==> config.mk <==
export PLATFORM = asap7
export DESIGN_NAME = uart_tx_port
export DESIGN_NICKNAME = d
export VERILOG_FILES = /design/src/rtl/uart_tx_port.sv
export SDC_FILE = /design/constraint.sdc
export NUM_CORES = 1
export LEC_CHECK = 0
export BUFFER_PORTS_ARGS = -buffer_cell BUFx3_ASAP7_75t_R
export CAP_MARGIN = 5
export CORE_AREA = 1 1 11.8 12
export CORNER = BC
export CTS_CLUSTER_SIZE = 25
export DETAILED_ROUTE_END_ITERATION = 12
export DIE_AREA = 0 0 12.8 13
export HOLD_SLACK_MARGIN = 15.0
export SLEW_MARGIN = 10
export SYNTH_ARGS = -nofsm -noshare
export SYNTH_HDL_FRONTEND = slang
export SYNTH_SLANG_ARGS = --single-unit
==> constraint.sdc <==
# times in ps, capacitances in fF
create_clock -name clk -period 370 [get_ports clk]
set_input_delay 18.5 -clock clk [delete_from_list [all_inputs] [get_ports clk]]
set_output_delay 18.5 -clock clk [all_outputs]
set_load 2 [all_outputs]
==> src/rtl/uart_tx_port.sv <==
// uart_tx_port: memory-mapped 8N1 UART transmitter with a small byte FIFO.
// A store to TX_ADDR queues RegData. A store to STAT_ADDR clears the overflow flag.
// A read at STAT_ADDR returns {4'b0, empty, ovf, busy, full}; any other address
// passes MemData through unchanged.
// Ports:
//   clk, rst          clock, asynchronous active-high reset
//   Address, RegData  bus address and store data
//   we                store strobe, one cycle per store
//   MemData, RdData   data-memory read data in, read-mux data out
//   tx                serial line, idle high
//   busy, full        transmitter/FIFO status
module uart_tx_port #(
    parameter int unsigned CLK_HZ    = 50000000,
    parameter int unsigned BAUD      = 115200,
    parameter int unsigned DEPTH     = 4,
    parameter logic [7:0]  TX_ADDR   = 8'hFF,
    parameter logic [7:0]  STAT_ADDR = 8'hFE
) (
    input  logic       clk,
    input  logic       rst,
    input  logic [7:0] Address,
    input  logic [7:0] RegData,
    input  logic       we,
    input  logic [7:0] MemData,
    output logic [7:0] RdData,
    output logic       tx,
    output logic       busy,
    output logic       full
);

    localparam int unsigned DIV = CLK_HZ / BAUD;
    localparam int unsigned BW  = (DIV > 1) ? $clog2(DIV) : 1;
    localparam int unsigned AW  = $clog2(DEPTH);
    localparam int unsigned CW  = AW + 1;

    typedef enum logic [1:0] {IDLE, START, DATA, STOP} state_t;

    state_t          state, state_n;
    logic [BW-1:0]   bcnt, bcnt_n;
    logic [2:0]      bidx, bidx_n;
    logic [7:0]      sh, sh_n;
    logic            tx_n;
    logic [CW-1:0]   count, count_n;
    logic [AW-1:0]   wptr, rptr;
    logic            ovf, ovf_n;
    logic            empty;
    logic [7:0]      mem [DEPTH];

    logic            tx_sel, stat_sel, push, drop, pop, bit_end;

    // Bus decode; full is judged on the pre-edge count so a push while full drops
    always_comb begin
        tx_sel   = we && (Address == TX_ADDR);
        stat_sel = we && (Address == STAT_ADDR);
        push     = tx_sel && (count != CW'(DEPTH));
        drop     = tx_sel && (count == CW'(DEPTH));
        bit_end  = (bcnt == BW'(DIV - 1));
    end

    // Status read mux
    always_comb begin
        if (Address == STAT_ADDR) begin
            RdData = {4'b0000, empty, ovf, busy, full};
        end else begin
            RdData = MemData;
        end
    end

    // Frame sequencer: next state, FIFO pop and next line level
    always_comb begin
        state_n = state;
        bcnt_n  = bcnt;
        bidx_n  = bidx;
        sh_n    = sh;
        pop     = 1'b0;
        tx_n    = 1'b1;

        case (state)
            IDLE: begin
                if (count != '0) begin
                    pop     = 1'b1;
                    sh_n    = mem[rptr];
                    bcnt_n  = '0;
                    state_n = START;
                end
            end
            START: begin
                if (bit_end) begin
                    bcnt_n  = '0;
                    bidx_n  = 3'd0;
                    state_n = DATA;
                end else begin
                    bcnt_n = bcnt + BW'(1);
                end
            end
            DATA: begin
                if (bit_end) begin
                    bcnt_n = '0;
                    sh_n   = {1'b0, sh[7:1]};
                    if (bidx == 3'd7) begin
                        state_n = STOP;
                    end else begin
                        bidx_n = bidx + 3'd1;
                    end
                end else begin
                    bcnt_n = bcnt + BW'(1);
                end
            end
            STOP: begin
                if (bit_end) begin
                    bcnt_n = '0;
                    // Chain straight into the next start bit when data is waiting
                    if (count != '0) begin
                        pop     = 1'b1;
                        sh_n    = mem[rptr];
                        state_n = START;
                    end else begin
                        state_n = IDLE;
                    end
                end else begin
                    bcnt_n = bcnt + BW'(1);
                end
            end
            default: state_n = IDLE;
        endcase

        case (state_n)
            START:   tx_n = 1'b0;
            DATA:    tx_n = sh_n[0];
            default: tx_n = 1'b1;
        endcase

        count_n = count + CW'(push) - CW'(pop);

        // A dropped push wins over a clear
        if (drop) begin
            ovf_n = 1'b1;
        end else if (stat_sel) begin
            ovf_n = 1'b0;
        end else begin
            ovf_n = ovf;
        end
    end

    // State, FIFO bookkeeping and registered outputs
    always_ff @(posedge clk or posedge rst) begin
        if (rst) begin
            state <= IDLE;
            bcnt  <= '0;
            bidx  <= 3'd0;
            sh    <= 8'h00;
            tx    <= 1'b1;
            count <= '0;
            wptr  <= '0;
            rptr  <= '0;
            ovf   <= 1'b0;
            busy  <= 1'b0;
            full  <= 1'b0;
            empty <= 1'b1;
        end else begin
            state <= state_n;
            bcnt  <= bcnt_n;
            bidx  <= bidx_n;
            sh    <= sh_n;
            tx    <= tx_n;
            count <= count_n;
            if (push) wptr <= wptr + AW'(1);
            if (pop)  rptr <= rptr + AW'(1);
            ovf   <= ovf_n;
            busy  <= (state_n != IDLE) || (count_n != '0);
            full  <= (count_n == CW'(DEPTH));
            empty <= (count_n == '0);
        end
    end

    // FIFO storage
    always_ff @(posedge clk) begin
        if (push) begin
            mem[wptr] <= RegData;
        end
    end

endmodule
# Word level (Yosys, flattened, before mapping)
# Memories as Yosys holds them, arrays and structs flattened.
# Cells that the tools add are included.
# word_totals
register_bits	34
mem_bits_rw	32
elab_cells	80
mem_count	1
# memory_table
memory	depth	word_bits	read_ports	rd_clocked_by_memory_dff	wr	line	text
mem	4	8	1	0	1	47	logic [7:0] mem [DEPTH];
# classes
add_sub_neg	6
n_eq_ne	17
n_mux	27
reduce_logical	16
# ops
operator	count
2-to-1 mux 8 bit	4
case mux 8 bit (3 select lines)	1
2-to-1 mux 9 bit	2
case mux 9 bit (2 select lines)	1
equality test 8 bit (second input constant)	2
2-to-1 mux 2 bit	5
inequality test 2 bit (second input constant)	5
adder 9 x 1 -> 9 bit (second input constant)	1
equality test 3 bit (second input constant)	3
equality test 9 bit (second input constant)	1
2-to-1 mux 3 bit	3
nonzero test 3 bit	3
case mux 2 bit (4 select lines)	1
2-to-1 mux 1 bit	7
equality test 2 bit (second input constant)	3
case mux 3 bit (2 select lines)	1
nonzero test 2 bit	3
adder 2 x 1 -> 2 bit (second input constant)	2
equality test 2 x 1 -> 1 bit (second input constant)	2
logical AND 1 bit	4
case mux 1 bit (2 select lines)	2
AND reduction 4 bit	1
adder 3 x 1 -> 3 bit	1
adder 3 x 1 -> 3 bit (second input constant)	1
other kinds (7)	7

# Longest topological paths before layout
# Gate-level depths: netlist (run 1).
# logic_depth
word_depth	7
ltp_mapped	11
ltp_nobuf	10

# Worst setup path before layout (run 1)
# OpenSTA, ideal clock, no wires.
# synth_path
path_type	register to register
start	reg bcnt[4]
end	reg busy
setup_time_ps	6.5
arrival_time_ps	277.2
t_required_ps	363.5
path_slack_ps	86.3
path_stages_with_launch	8
period_less_slack_ps	283.7
path_cell_list	DFFASRHQNx1 -> OR4x1 -> OA31x2 -> NOR2x2 -> XOR2x2 -> OR2x4 -> FAx1 -> OR5x1
# synth_via
elab_chain_cells	6
word_cells_on_any_way	11
classes_between	add/sub (1); eq/ne (1); mux (6); reduce/logical (3)
# synth_lines
item	line	text
start: declaration	39	logic [BW-1:0] bcnt, bcnt_n;
start signal: assignment	162	bcnt <= bcnt_n;
equality test 9 bit	57	bit_end = (bcnt == BW'(DIV - 1));
2-to-1 mux 1 bit	110	if (bit_end) begin
case mux 1 bit (2 select lines)	78	case (state)
subtractor 3 x 1 -> 3 bit	133	count_n = count + CW'(push) - CW'(pop);
named net count_n[1]	43	logic [CW-1:0] count, count_n;
nonzero test 3 bit	170	busy <= (state_n != IDLE) || (count_n != '0);
logical OR 1 bit	170	
end signal: assignment	170	
end: declaration	27	output logic busy,
# The timed path passes the listed nets, and every way through them passes these cells.
# A chain may end at the register's enable or synchronous reset.

# Final worst setup path (run 1)
# layout_path
start	reg bcnt[0]
end	reg busy
# Same word-level chain as after synthesis.

==> results.py, run 1 <==
metrics = {
    "power_and_ir_drop": {
        "p_sw_share_pct": 26.53,
        "clkPwrFrac_pct": 37.4,
        "p_int_mw": 0.3482,
        "irDropWorstVdd_uv": 2622,
        "seqPwrFrac_pct": 51.0,
        "power_mw": 0.4740,
        "pwr-share-comb_pct": 11.7,
        "switchingPower_mw": 0.1257,
        "powerDensity_nw_per_um2": 7856,
        "p_leak_nw": 38.15,
    },
    "critical_path": {
        "reg2reg_depth": 7,
        "setup.worst_path.start_class": "flop",
        "crit_start": "bcnt[0]$_DFFE_PP0P_",
        "cp.depth": 7,
        "critPathMaxStageDelay_ps": 73,
        "ff2ff_setup_slack_ps": 59,
        "setup.worst_path.class": "flop to flop",
        "crit_fanout": 8,
        "worst_ep_arrival_time_ps": 351,
        "critical_path.top_delay_family": "simple AND/OR/NAND/NOR gates",
        "cp_num_buf_inv": 0,
        "critPathRequiredTime_ps": 410,
        "end_kind": "flop",
        "r2r-start": "bcnt[0]$_DFFE_PP0P_",
        "path_cells": "OR4x1, OA31x2, NOR2x2, XOR2x2, OR2x4, FAx1, OR5x1",
        "critPathSlowestCell": "FAx1",
        "timing.rr.end": "busy$_DFF_PP0_",
    },
    "hold_path": {
        "hold_class": "input pin to flop",
        "worstHoldEndpoint": "ovf$_DFFE_PP0P_",
        "min_from": "Address[4]",
        "hold_depth": 4,
    },
    "drt": {
        "drt_iter0_drc": 97,
        "avgViaCountPerCell": 6.270,
        "wl_per_cell_um": 1.584,
        "postRouteWirelength_um": 868,
        "drt_first_pass_iters": 3,
        "final_antenna_net_count": 0,
        "vias": 3436,
        "drc": 0,
    },
    "timing": {
        "tightest_slew_ps": 114.5,
        "fmax_mhz": 3219,
        "fin_skew_ps": 2.771,
        "grt_setup_unrepaired": "no",
        "relSlewSlack_pct": 64.23,
        "hold_viol_final": 0,
        "setup_tns_ps": 0,
        "drv_slew": 0,
        "setup_ws_ps": 59.34,
        "min_period_ps": 310.7,
        "finalSetupViolCount": 0,
        "period_share_pct": 83.96,
    },
    "placement": {
        "dpl_cell_area_um2": 56.00,
        "detailed_place_hpwl_um": 593.7,
        "gp_congestion": 0.5230,
        "portBuffers": 37,
        "pre_cts_ws_ps": 63.65,
    },
    "clock_network": {
        "htreeDepth": 3,
        "clkLatencyLatePin_ps": 46,
        "clkSinkCount": 66,
        "clk_pin_slew_ps": 17,
        "ctsLongestPathBuffers": 2,
        "cts_tree": "done",
        "post_cts_resized": 0,
        "cts_root_buffer": "BUFx4",
        "post-cts-setup-buffers": 0,
        "cts_buffers": 9,
    },
    "global_route": {
        "grt_pass1_vias": 3169,
        "grt_use_m2_pct": 15.14,
        "grtUsageTotal_pct": 6.700,
        "grt-ovfl-total": 0,
        "grt_max_degree": 35,
        "grtUsagem3_pct": 13.49,
        "busiest_layer": "M2",
        "m4_usage_pct": 1.819,
        "grt_pass1_wl_um": 1448,
    },
    "yosys": {
        "synth.distinct_cells": 39,
        "netlist_instances": 360,
        "netlist_area_um2": 50.84,
        "syn_avg_cell_area_um2": 0.1412,
        "synthArstFlopShare_pct": 51.52,
        "ys_warn_count": 1,
        "yosysSeqAreaShare_pct": 43.71,
        "synth_ff_type": "DFFASRHQNx1",
        "ys_ff_latch": 66,
    },
    "finish": {
        "drive_gt1_share_pct": 42.09,
        "nets": 491,
        "insertedDiodeCount": 0,
        "finalInstanceArea_um2": 60.33,
        "area_delta_synth_final_pct": 18.67,
    },
    "die": {
        "ioPinCount": 38,
        "initial_core_util_pct": 43.81,
        "die_w_um": 12.80,
        "core-area_um2": 116.1,
        "dieArea_um2": 166.4,
        "num_rows": 40,
        "fp.dieH_um": 13,
    },
    "run": {
        "maxCapViolCount": 0,
    },
    "status": {
        "status": "finished clean",
    },
}
-- cell usage in the layout (no fill, tap or decap), drive strengths merged --
cell type / Yosys / final
AO32: 2 / 2
OR4: 5 / 5
OA211: 11 / 11
XOR2: 4 / 4
AND3: 10 / 10
NAND3: 1 / 1
AOI22: 2 / 2
AOI21: 4 / 4
OA21: 41 / 41
OR5: 2 / 2
DFFASRHQN: 34 / 34
AND2: 21 / 21
INV: 28 / 31
AND5: 1 / 1
AO211: 1 / 1
OR2: 10 / 10
OAI22: 1 / 1
DFFHQN: 32 / 32
BUF: 21 / 93
TIEHI: 1 / 34
OAI21: 11 / 11
OR3: 21 / 21
NAND2: 47 / 47
FA: 1 / 1
OA31: 1 / 1
AO221: 1 / 1
XNOR2: 6 / 6
NOR3: 3 / 3
AND4: 2 / 2
NOR2: 9 / 9
AOI211: 1 / 1
AO21: 25 / 25
-- sequential cells by signal, summed over array words and instances (netlist names), 2 cells and up --
| register | flops |
|---|---|
| bcnt | 9 |
| bidx | 3 |
| count | 3 |
| mem | 32 |
| rptr | 2 |
| sh | 8 |
| state | 2 |
| wptr | 2 |
-- power by group through the flow --
stage | Clock (mW) | Combinational, mW | Sequential, mW
floorplan | 0 | 0.0299 | 0.249
global placement | 0 | 0.0473 | 0.249
finish | 0.177 | 0.0553 | 0.242
CTS | 0.180 | 0.0554 | 0.242
global route | 0.189 | 0.0578 | 0.242
detailed placement | 0 | 0.0480 | 0.249
-- cell usage after synthesis, types with 2 or more instances --
master       number  area, um^2
OA21x2           41       4.184
AO21x1           25       2.187
BUFx3             6      0.5249
XOR2x2            4      0.6415
OR4x1             5      0.5103
OR2x2             9      0.7873
OR5x1             2      0.2333
OA211x2          11       1.283
XNOR2x2           6      0.9623
OAI21x1          11       1.283
OR3x1            18       1.575
NOR3x1            3      0.4811
DFFHQNx1         32       9.331
AOI22x1           2      0.2916
OR3x4             3      0.3937
INVx1            28       1.225
DFFASRHQNx1      34       12.89
AOI21x1           4      0.4666
AND2x2           21       1.837
NAND2x1          46       4.024
AO32x1            2      0.2333
AND3x1           10      0.8748
BUFx6f            8       1.166
NOR2x1            8      0.6998
BUFx2             7      0.5103
-- cell families after synthesis --
family / count (synthesis) / synth area share [%]
buf+inv: 49 / 6.739
xor+xnor: 10 / 3.155
other cells: 1 / 0.08603
compound gates: 101 / 21.34
simple gates: 132 / 24.58
fa+ha+maj: 1 / 0.4015
flops: 66 / 43.71
-- worst reg2reg max path: stages (launching register included) --
cell and delay, ps:
DFFASRHQNx1 61, OR4x1 39, OA31x2 24, NOR2x2 16, XOR2x2 27, OR2x4 23
FAx1 73, OR5x1 43
-- layout make-up --
type	count	area, um^2
flip-flops and latches	66	22.22
well taps	80	2.333
clock inverters	3	0.1895
multi-input cells	244	25.15
repair buffers	80	6.430
inverters	28	1.225
tie cells	34	1.487
fillers	642	55.72
clock buffers	13	1.298
-- per-layer routing --
layer / up-vias / part of all wire (%) / wire length (um)
M1: 1385 / - / -
M2: 1908 / 43 / 372
M3: 126 / 48 / 419
M4: 17 / 6.7 / 58
M5: 0 / 2.0 / 17
M6: 0 / 0 / 0
M7: - / 0 / 0
-- worst max-delay path by stage --
stage and to:
2_1_floorplan busy$_DFF_PP0_, 3_3_place_gp busy$_DFF_PP0_, 3_5_place_dp busy$_DFF_PP0_, 4_1_cts busy$_DFF_PP0_, 5_1_grt busy$_DFF_PP0_, 6_report busy$_DFF_PP0_
-- what timing repair did --
action	4_1_cts	5_1_grt
hold buffers	39	0
endpoints found under the setup margin	0	0
hold endpoints to repair	68	0
-- through the flow --
| step | std cells | utilization [%] | hold WS (ps) |
|---|---|---|---|
| 2_1_floorplan | 393 | - | 20.96 |
| 3_3_place_gp | 493 | 48.25 | 34.33 |
| 3_5_place_dp | 493 | 48.25 | 34.66 |
| 4_1_cts | 548 | 51.98 | 17.34 |
| 5_1_grt | 548 | 51.98 | 17.99 |
| 6_report | 548 | 51.98 | 18.89 |
Power figures use the tool's default switching activity.
==> run 2, diff against run 1 <==
--- a/config.mk
+++ b/config.mk
@@ -5,14 +5,16 @@
 export SDC_FILE = /design/constraint.sdc
 export NUM_CORES = 1
 export LEC_CHECK = 0
+export ABC_AREA = 1
 export BUFFER_PORTS_ARGS = -buffer_cell BUFx3_ASAP7_75t_R
 export CAP_MARGIN = 5
-export CORE_AREA = 1 1 11.8 12
+export CORE_AREA = 1 1 11.9 12.1
 export CORNER = BC
 export CTS_CLUSTER_SIZE = 25
 export DETAILED_ROUTE_END_ITERATION = 12
-export DIE_AREA = 0 0 12.8 13
+export DIE_AREA = 0 0 12.9 13.1
 export HOLD_SLACK_MARGIN = 15.0
+export PLACE_DENSITY = 0.67
 export SLEW_MARGIN = 10
 export SYNTH_ARGS = -nofsm -noshare
 export SYNTH_HDL_FRONTEND = slang
==> constraint.sdc (replaced) <==
# times in ps, capacitances in fF
create_clock -name clk -period 270 [get_ports clk]
set_input_delay 13.5 -clock clk [delete_from_list [all_inputs] [get_ports clk]]
set_output_delay 13.5 -clock clk [all_outputs]
set_load 2 [all_outputs]
==> results.py, run 2 <==
metrics = {
    "finish": {
        "finalInstanceArea_um2": 63.35,
        "insertedDiodeCount": 0,
        "area_delta_synth_final_pct": 21.00,
        "instances_no_fill": 588,
        "layout_common_cells": "64 x AO21x1, 54 x NOR2x1, 49 x BUFx3",
        "nets": 531,
        "drive_gt1_share_pct": 33.46,
        "largest_register_ff_count": 32,
        "fillCellCount": 589,
        "reg_top3": "mem (32), bcnt (9), sh (8)",
        "largest-register": "mem",
        "final_common_cell": "AO21x1",
    },
    "drt": {
        "drt_iter0_drc": 22,
        "drt_first_pass_iters": 4,
        "postRouteWirelength_um": 893,
        "drc": 0,
        "wl_per_cell_um": 1.519,
        "m2_length_um": 353,
        "m3_length_um": 450,
        "final_antenna_net_count": 0,
        "wl_m4_um": 54,
        "avgViaCountPerCell": 6.075,
        "vias": 3572,
    },
    "placement": {
        "gp_congestion": 0.5354,
        "pre_cts_ws_ps": 8.598,
        "portBuffers": 37,
        "detailed_place_hpwl_um": 648.3,
        "dpl_cell_area_um2": 58.93,
        "dp.cells": 533,
    },
    "die": {
        "num_rows": 40,
        "die_w_um": 12.90,
        "initial_core_util_pct": 44.66,
        "dieArea_um2": 169.0,
        "core-area_um2": 117.2,
        "fp.dieH_um": 13.10,
        "ioPinCount": 38,
    },
    "power_and_ir_drop": {
        "p_leak_nw": 38.97,
        "powerDensity_nw_per_um2": 10310,
        "irDropWorstVdd_uv": 5178,
    },
    "yosys": {
        "ys_ff_latch": 66,
        "synth_top_area_share_pct": 24.62,
        "yosysSeqAreaShare_pct": 42.44,
        "yosysMostFrequentCell": "AO21x1",
        "yosys.area.top_type": "DFFASRHQNx1",
        "synth.distinct_cells": 40,
        "netlist_instances": 386,
        "ys_warn_count": 1,
        "synthArstFlopShare_pct": 51.52,
        "synth_ff_type": "DFFASRHQNx1",
        "netlist_area_um2": 52.36,
        "synth_area_leaders": "DFFASRHQNx1 25%, DFFHQNx1 18%, AO21x1 11%, NOR2x1 9.0%, AND2x2 4.0%",
        "syn_avg_cell_area_um2": 0.1356,
        "ys_top_cells_by_count": "64 x AO21x1, 54 x NOR2x1, 39 x INVx1",
    },
    "timing": {
        "period_share_pct": 95.95,
        "setup_tns_ps": 0,
        "hold_viol_final": 0,
        "tightest_slew_ps": 127.3,
        "hold_ws_ps": 17.36,
        "drv_slew": 0,
        "relSlewSlack_pct": 60.23,
        "fmax_mhz": 3860,
        "setup_ws_ps": 10.93,
        "grt_setup_unrepaired": "no",
        "fin_skew_ps": 3.040,
        "finalSetupViolCount": 0,
        "min_period_ps": 259.1,
    },
    "clock_network": {
        "clkLatencyLatePin_ps": 47,
        "clk_pin_slew_ps": 16,
        "cts_tree": "done",
        "htreeDepth": 3,
        "post_cts_resized": 0,
        "cts_buffers": 9,
        "ctsLongestPathBuffers": 2,
        "cts_root_buffer": "BUFx4",
        "clkSinkCount": 66,
    },
    "critical_path": {
        "critical_path.top_delay_family": "simple AND/OR/NAND/NOR gates",
        "setup.worst_path.class": "flop to flop",
        "critPathMaxStageDelay_ps": 56,
        "worst_ep_arrival_time_ps": 293,
        "crit_fanout": 3,
        "critPathRequiredTime_ps": 304,
        "critPathSlowestCell": "DFFASRHQNx1",
        "end_kind": "flop",
        "setup.worst_path.start_class": "flop",
        "cp_num_buf_inv": 3,
        "cpMostUsedCell": "NOR2x2",
        "path_cells": "INVx4, NOR2x2, NAND2x2, INVx3, AOI21x1, NOR2x2, NOR2x2, OAI21x1, FAx1, XOR2x2, XOR2x2, INVx1, AND2x2",
    },
    "global_route": {
        "grt_pass1_vias": 3525,
        "grt_max_degree": 21,
        "grt_pass1_wl_um": 1504,
        "grtUsageTotal_pct": 6.869,
        "grt-ovfl-total": 0,
    },
    "hold_path": {
        "hold_class": "input pin to flop",
    },
    "status": {
        "status": "finished clean",
    },
    "run": {
        "maxCapViolCount": 0,
    },
}
run 2: worst paths after layout:
check                                      endpoint  slack, ps  cells after the start                start
worst min register to register  bidx[2]$_DFFE_PP0P_         41                      1  bidx[2]$_DFFE_PP0P_
worst min-delay path                ovf$_DFFE_PP0P_         17                      5           Address[0]
worst max register to register       full$_DFF_PP0_         11                     13  bcnt[1]$_DFFE_PP0P_
worst max-delay path                 full$_DFF_PP0_         11                     13  bcnt[1]$_DFFE_PP0P_
max in group asynchronous       bidx[1]$_DFFE_PP0P_        181                      5                  rst
min in group asynchronous            busy$_DFF_PP0_         21                      4                  rst
run 2: worst min-delay path: stages:
cell and delay, ps:
BUFx3 11, NAND2x1 14, NOR2x1 10, AO21x1 14, BUFx2 13
run 2: metal layers:
metal / GRT usage (%) / part of all wire [%] / vias up
M1: - / - / 1461
M7: 0 / 0 / -
M5: 2.882 / 3.9 / 0
M2: 14.86 / 40 / 1937
M3: 14.19 / 50 / 132
M4: 1.729 / 6.0 / 42
M6: 0 / 0 / 0
run 2: repair_timing:
item | 4_1_cts | 5_1_grt
setup endpoints to repair | 0 | 1
hold buffers | 38 | 0
endpoints found under the hold margin | 52 | 0
setup buffers | 0 | 1
run 2: through the flow:
stage                     power, mW  util (%)
after floorplan              0.3806         -
after global placement       0.4012     50.27
after detailed placement     0.4018     50.27
after CTS                    0.6550     53.97
after global routing         0.6735     54.04
final                        0.6531     54.04
run 2: layout make-up:
class / instances / area [um^2] / share of cell area [%]
Multi-Input combinational cell: 260 / 26.58 / 41.96
Timing Repair Buffer: 87 / 7.057 / 11.14
Tie cell: 34 / 1.487 / 2.348
Clock inverter: 2 / 0.1458 / 0.2301
Tap cell: 80 / 2.333 / 3.682
Inverter: 45 / 2.114 / 3.337
Sequential cell: 66 / 22.22 / 35.07
Clock buffer: 14 / 1.414 / 2.232
run 2: logic make-up after synthesis:
logic type	synth area share (%)
compound gates	18.71
xor+xnor	2.785
fa+ha+maj	0.3899
buf+inv	6.711
flops	42.44
other cells	0.08354
simple gates	28.88
run 2: where the power goes:
group          internal, mW  switching (mW)  leakage [nW]
logic                0.0382          0.0310          29.9
clock network         0.119           0.132          1.13
registers             0.325         0.00768          7.91
==> run 3, diff against run 2 <==
==> config.mk (replaced) <==
export PLATFORM = asap7
export DESIGN_NAME = uart_tx_port
export DESIGN_NICKNAME = d
export VERILOG_FILES = /design/src/rtl/uart_tx_port.sv
export SDC_FILE = /design/constraint.sdc
export NUM_CORES = 1
export LEC_CHECK = 0
export BUFFER_PORTS_ARGS = -buffer_cell BUFx3_ASAP7_75t_R
export CAP_MARGIN = 5
export CORE_AREA = 1 1 11.8 12
export CORNER = BC
export CTS_CLUSTER_SIZE = 25
export DETAILED_ROUTE_END_ITERATION = 12
export DIE_AREA = 0 0 12.8 13
export HOLD_SLACK_MARGIN = 15.0
export SLEW_MARGIN = 10
export SYNTH_ARGS = -nofsm -noshare
export SYNTH_HDL_FRONTEND = slang
export SYNTH_SLANG_ARGS = --single-unit
==> constraint.sdc (replaced) <==
# times in ps, capacitances in fF
create_clock -name clk -period 268 [get_ports clk]
set_input_delay 13.4 -clock clk [delete_from_list [all_inputs] [get_ports clk]]
set_output_delay 13.4 -clock clk [all_outputs]
set_load 2 [all_outputs]
==> results.py, run 3 (synthesis gave the netlist of run 1 again) <==
metrics = {
    "placement": {
        "gp_congestion": 0.5346,
        "detailed_place_hpwl_um": 641.8,
        "portBuffers": 37,
        "dpl_cell_area_um2": 57.65,
    },
    "drt": {
        "postRouteWirelength_um": 885,
        "drt_iter0_drc": 57,
        "drt_first_pass_iters": 3,
        "vias": 3511,
        "avgViaCountPerCell": 6.127,
        "wl_per_cell_um": 1.545,
        "drc": 0,
        "final_antenna_net_count": 0,
    },
    "critical_path": {
        "end_kind": "flop",
        "path_cells": "XOR2x2, AO211x2, NOR2x2, XOR2x2, OR2x6, FAx1, XNOR2x2, XNOR2x2, OR5x1",
        "critPathSlowestCell": "DFFASRHQNx1",
        "setup.worst_path.class": "flop to flop",
        "critPathMaxStageDelay_ps": 55,
        "timing.rr.end": "busy$_DFF_PP0_",
        "crit_fanout": 5,
        "worst_ep_arrival_time_ps": 307,
        "cp_num_buf_inv": 0,
        "ff2ff_setup_slack_ps": 2,
        "r2r-start": "state[0]$_DFF_PP0_",
        "cp.depth": 9,
        "setup.worst_path.start_class": "flop",
        "critPathRequiredTime_ps": 309,
        "reg2reg_depth": 9,
        "critical_path.top_delay_family": "XOR/XNOR gates",
    },
    "timing": {
        "tightest_slew_ps": 69.32,
        "hold_ws_ps": 18.47,
        "period_share_pct": 99.33,
        "relSlewSlack_pct": 78.34,
        "fmax_mhz": 3757,
        "drv_slew": 0,
        "grt_setup_unrepaired": "yes",
        "setup_tns_ps": 0,
        "min_period_ps": 266.2,
        "hold_viol_final": 0,
        "fin_skew_ps": 3.222,
        "finalSetupViolCount": 0,
    },
    "die": {
        "initial_core_util_pct": 43.81,
        "die_w_um": 12.80,
        "fp.dieH_um": 13,
        "dieArea_um2": 166.4,
        "ioPinCount": 38,
        "num_rows": 40,
        "core-area_um2": 116.1,
    },
    "clock_network": {
        "clkLatencyLatePin_ps": 46,
        "cts_buffers": 9,
        "ctsLongestPathBuffers": 2,
        "clk_pin_slew_ps": 17,
        "cts_root_buffer": "BUFx4",
        "cts_tree": "done",
        "clkSinkCount": 66,
        "htreeDepth": 3,
    },
    "global_route": {
        "grtUsageTotal_pct": 6.879,
        "grt-ovfl-total": 0,
        "grt_pass1_wl_um": 1484,
        "grt_max_degree": 23,
        "grt_pass1_vias": 3338,
    },
    "power_and_ir_drop": {
        "power_mw": 0.6899,
        "powerDensity_nw_per_um2": 11000,
        "irDropWorstVdd_uv": 3249,
        "p_leak_nw": 41.35,
    },
    "finish": {
        "seq_area_um2": 22.22,
        "layout_common_cells": "62 x BUFx3, 46 x NAND2x1, 45 x BUFx2",
        "multi_input_area_um2": 25.21,
        "reg_top3": "mem (32), bcnt (9), sh (8)",
        "nets": 516,
        "insertedDiodeCount": 0,
        "final_common_cell": "BUFx3",
        "largest_register_ff_count": 32,
        "finalInstanceArea_um2": 62.72,
        "area_delta_synth_final_pct": 23.37,
        "largest-register": "mem",
        "fillCellCount": 648,
        "drive_gt1_share_pct": 45.44,
    },
    "hold_path": {
        "hold_class": "input pin to flop",
        "hold_depth": 5,
        "min_from": "RegData[1]",
        "worstHoldEndpoint": "mem[3][1]$_DFFE_PP_",
    },
    "run": {
        "maxCapViolCount": 0,
    },
    "status": {
        "status": "finished clean",
    },
}
==> run 3: worst min-delay path, cell delays in order <==
cell and delay, ps:
BUFx2 10, BUFx2 12, BUFx3 11, BUFx2 15, OA21x2 17
==> run 3: per-stage QoR <==
step	std cells	worst slack, ps	util (%)
5_1_grt	573	-2.594	54.05
3_5_place_dp	511	-0.4084	49.67
6_report	573	1.796	54.05
3_3_place_gp	511	4.673	49.67
2_1_floorplan	393	-14.73	-
4_1_cts	572	2.014	53.97
==> run 3: area by class of cell <==
| type | count | share of cell area [%] |
|---|---|---|
| inverters | 28 | 1.976 |
| flip-flops and latches | 66 | 35.43 |
| multi-input cells | 244 | 40.19 |
| clock buffers | 14 | 2.441 |
| tie cells | 34 | 2.371 |
| clock inverters | 2 | 0.2324 |
| well taps | 80 | 3.719 |
| repair buffers | 105 | 13.64 |
==> run 3: what timing repair did <==
item | 4_1_cts | 5_1_grt
setup buffers | 2 | 1
endpoints found under the hold margin | 45 | 0
endpoints found under the setup margin | 1 | 2
resized for setup | 0 | 0
hold buffers | 43 | 0
pin swaps | 3 | 0
==> run 3: routing by layer <==
| metal | up-vias | track usage, % | routed length [um] |
|---|---|---|---|
| M7 | - | 0 | 0 |
| M6 | 0 | 0 | 0 |
| M5 | 0 | 2.335 | 17 |
| M4 | 18 | 1.938 | 55 |
| M3 | 117 | 13.53 | 430 |
| M2 | 1941 | 15.90 | 381 |
| M1 | 1435 | - | - |
==> run 3: how the worst max path moves through the flow <==
stage / start / slack (ps) / end
final: state[0]$_DFF_PP0_ / 2 / busy$_DFF_PP0_
after global routing: state[0]$_DFF_PP0_ / -3 / empty$_DFF_PP1_
after CTS: state[0]$_DFF_PP0_ / 2 / busy$_DFF_PP0_
after detailed placement: state[0]$_DFF_PP0_ / -0.4 / busy$_DFF_PP0_
after global placement: state[0]$_DFF_PP0_ / 5 / busy$_DFF_PP0_
after floorplan: bcnt[4]$_DFFE_PP0P_ / -15 / busy$_DFF_PP0_
==> run 3: where the power goes <==
part,switching [mW],leakage [nW],internal [mW]
sequential,0.00421,7.87,0.328
combinational,0.0399,32.2,0.0494
clock,0.133,1.27,0.136
total,0.177,41.3,0.513
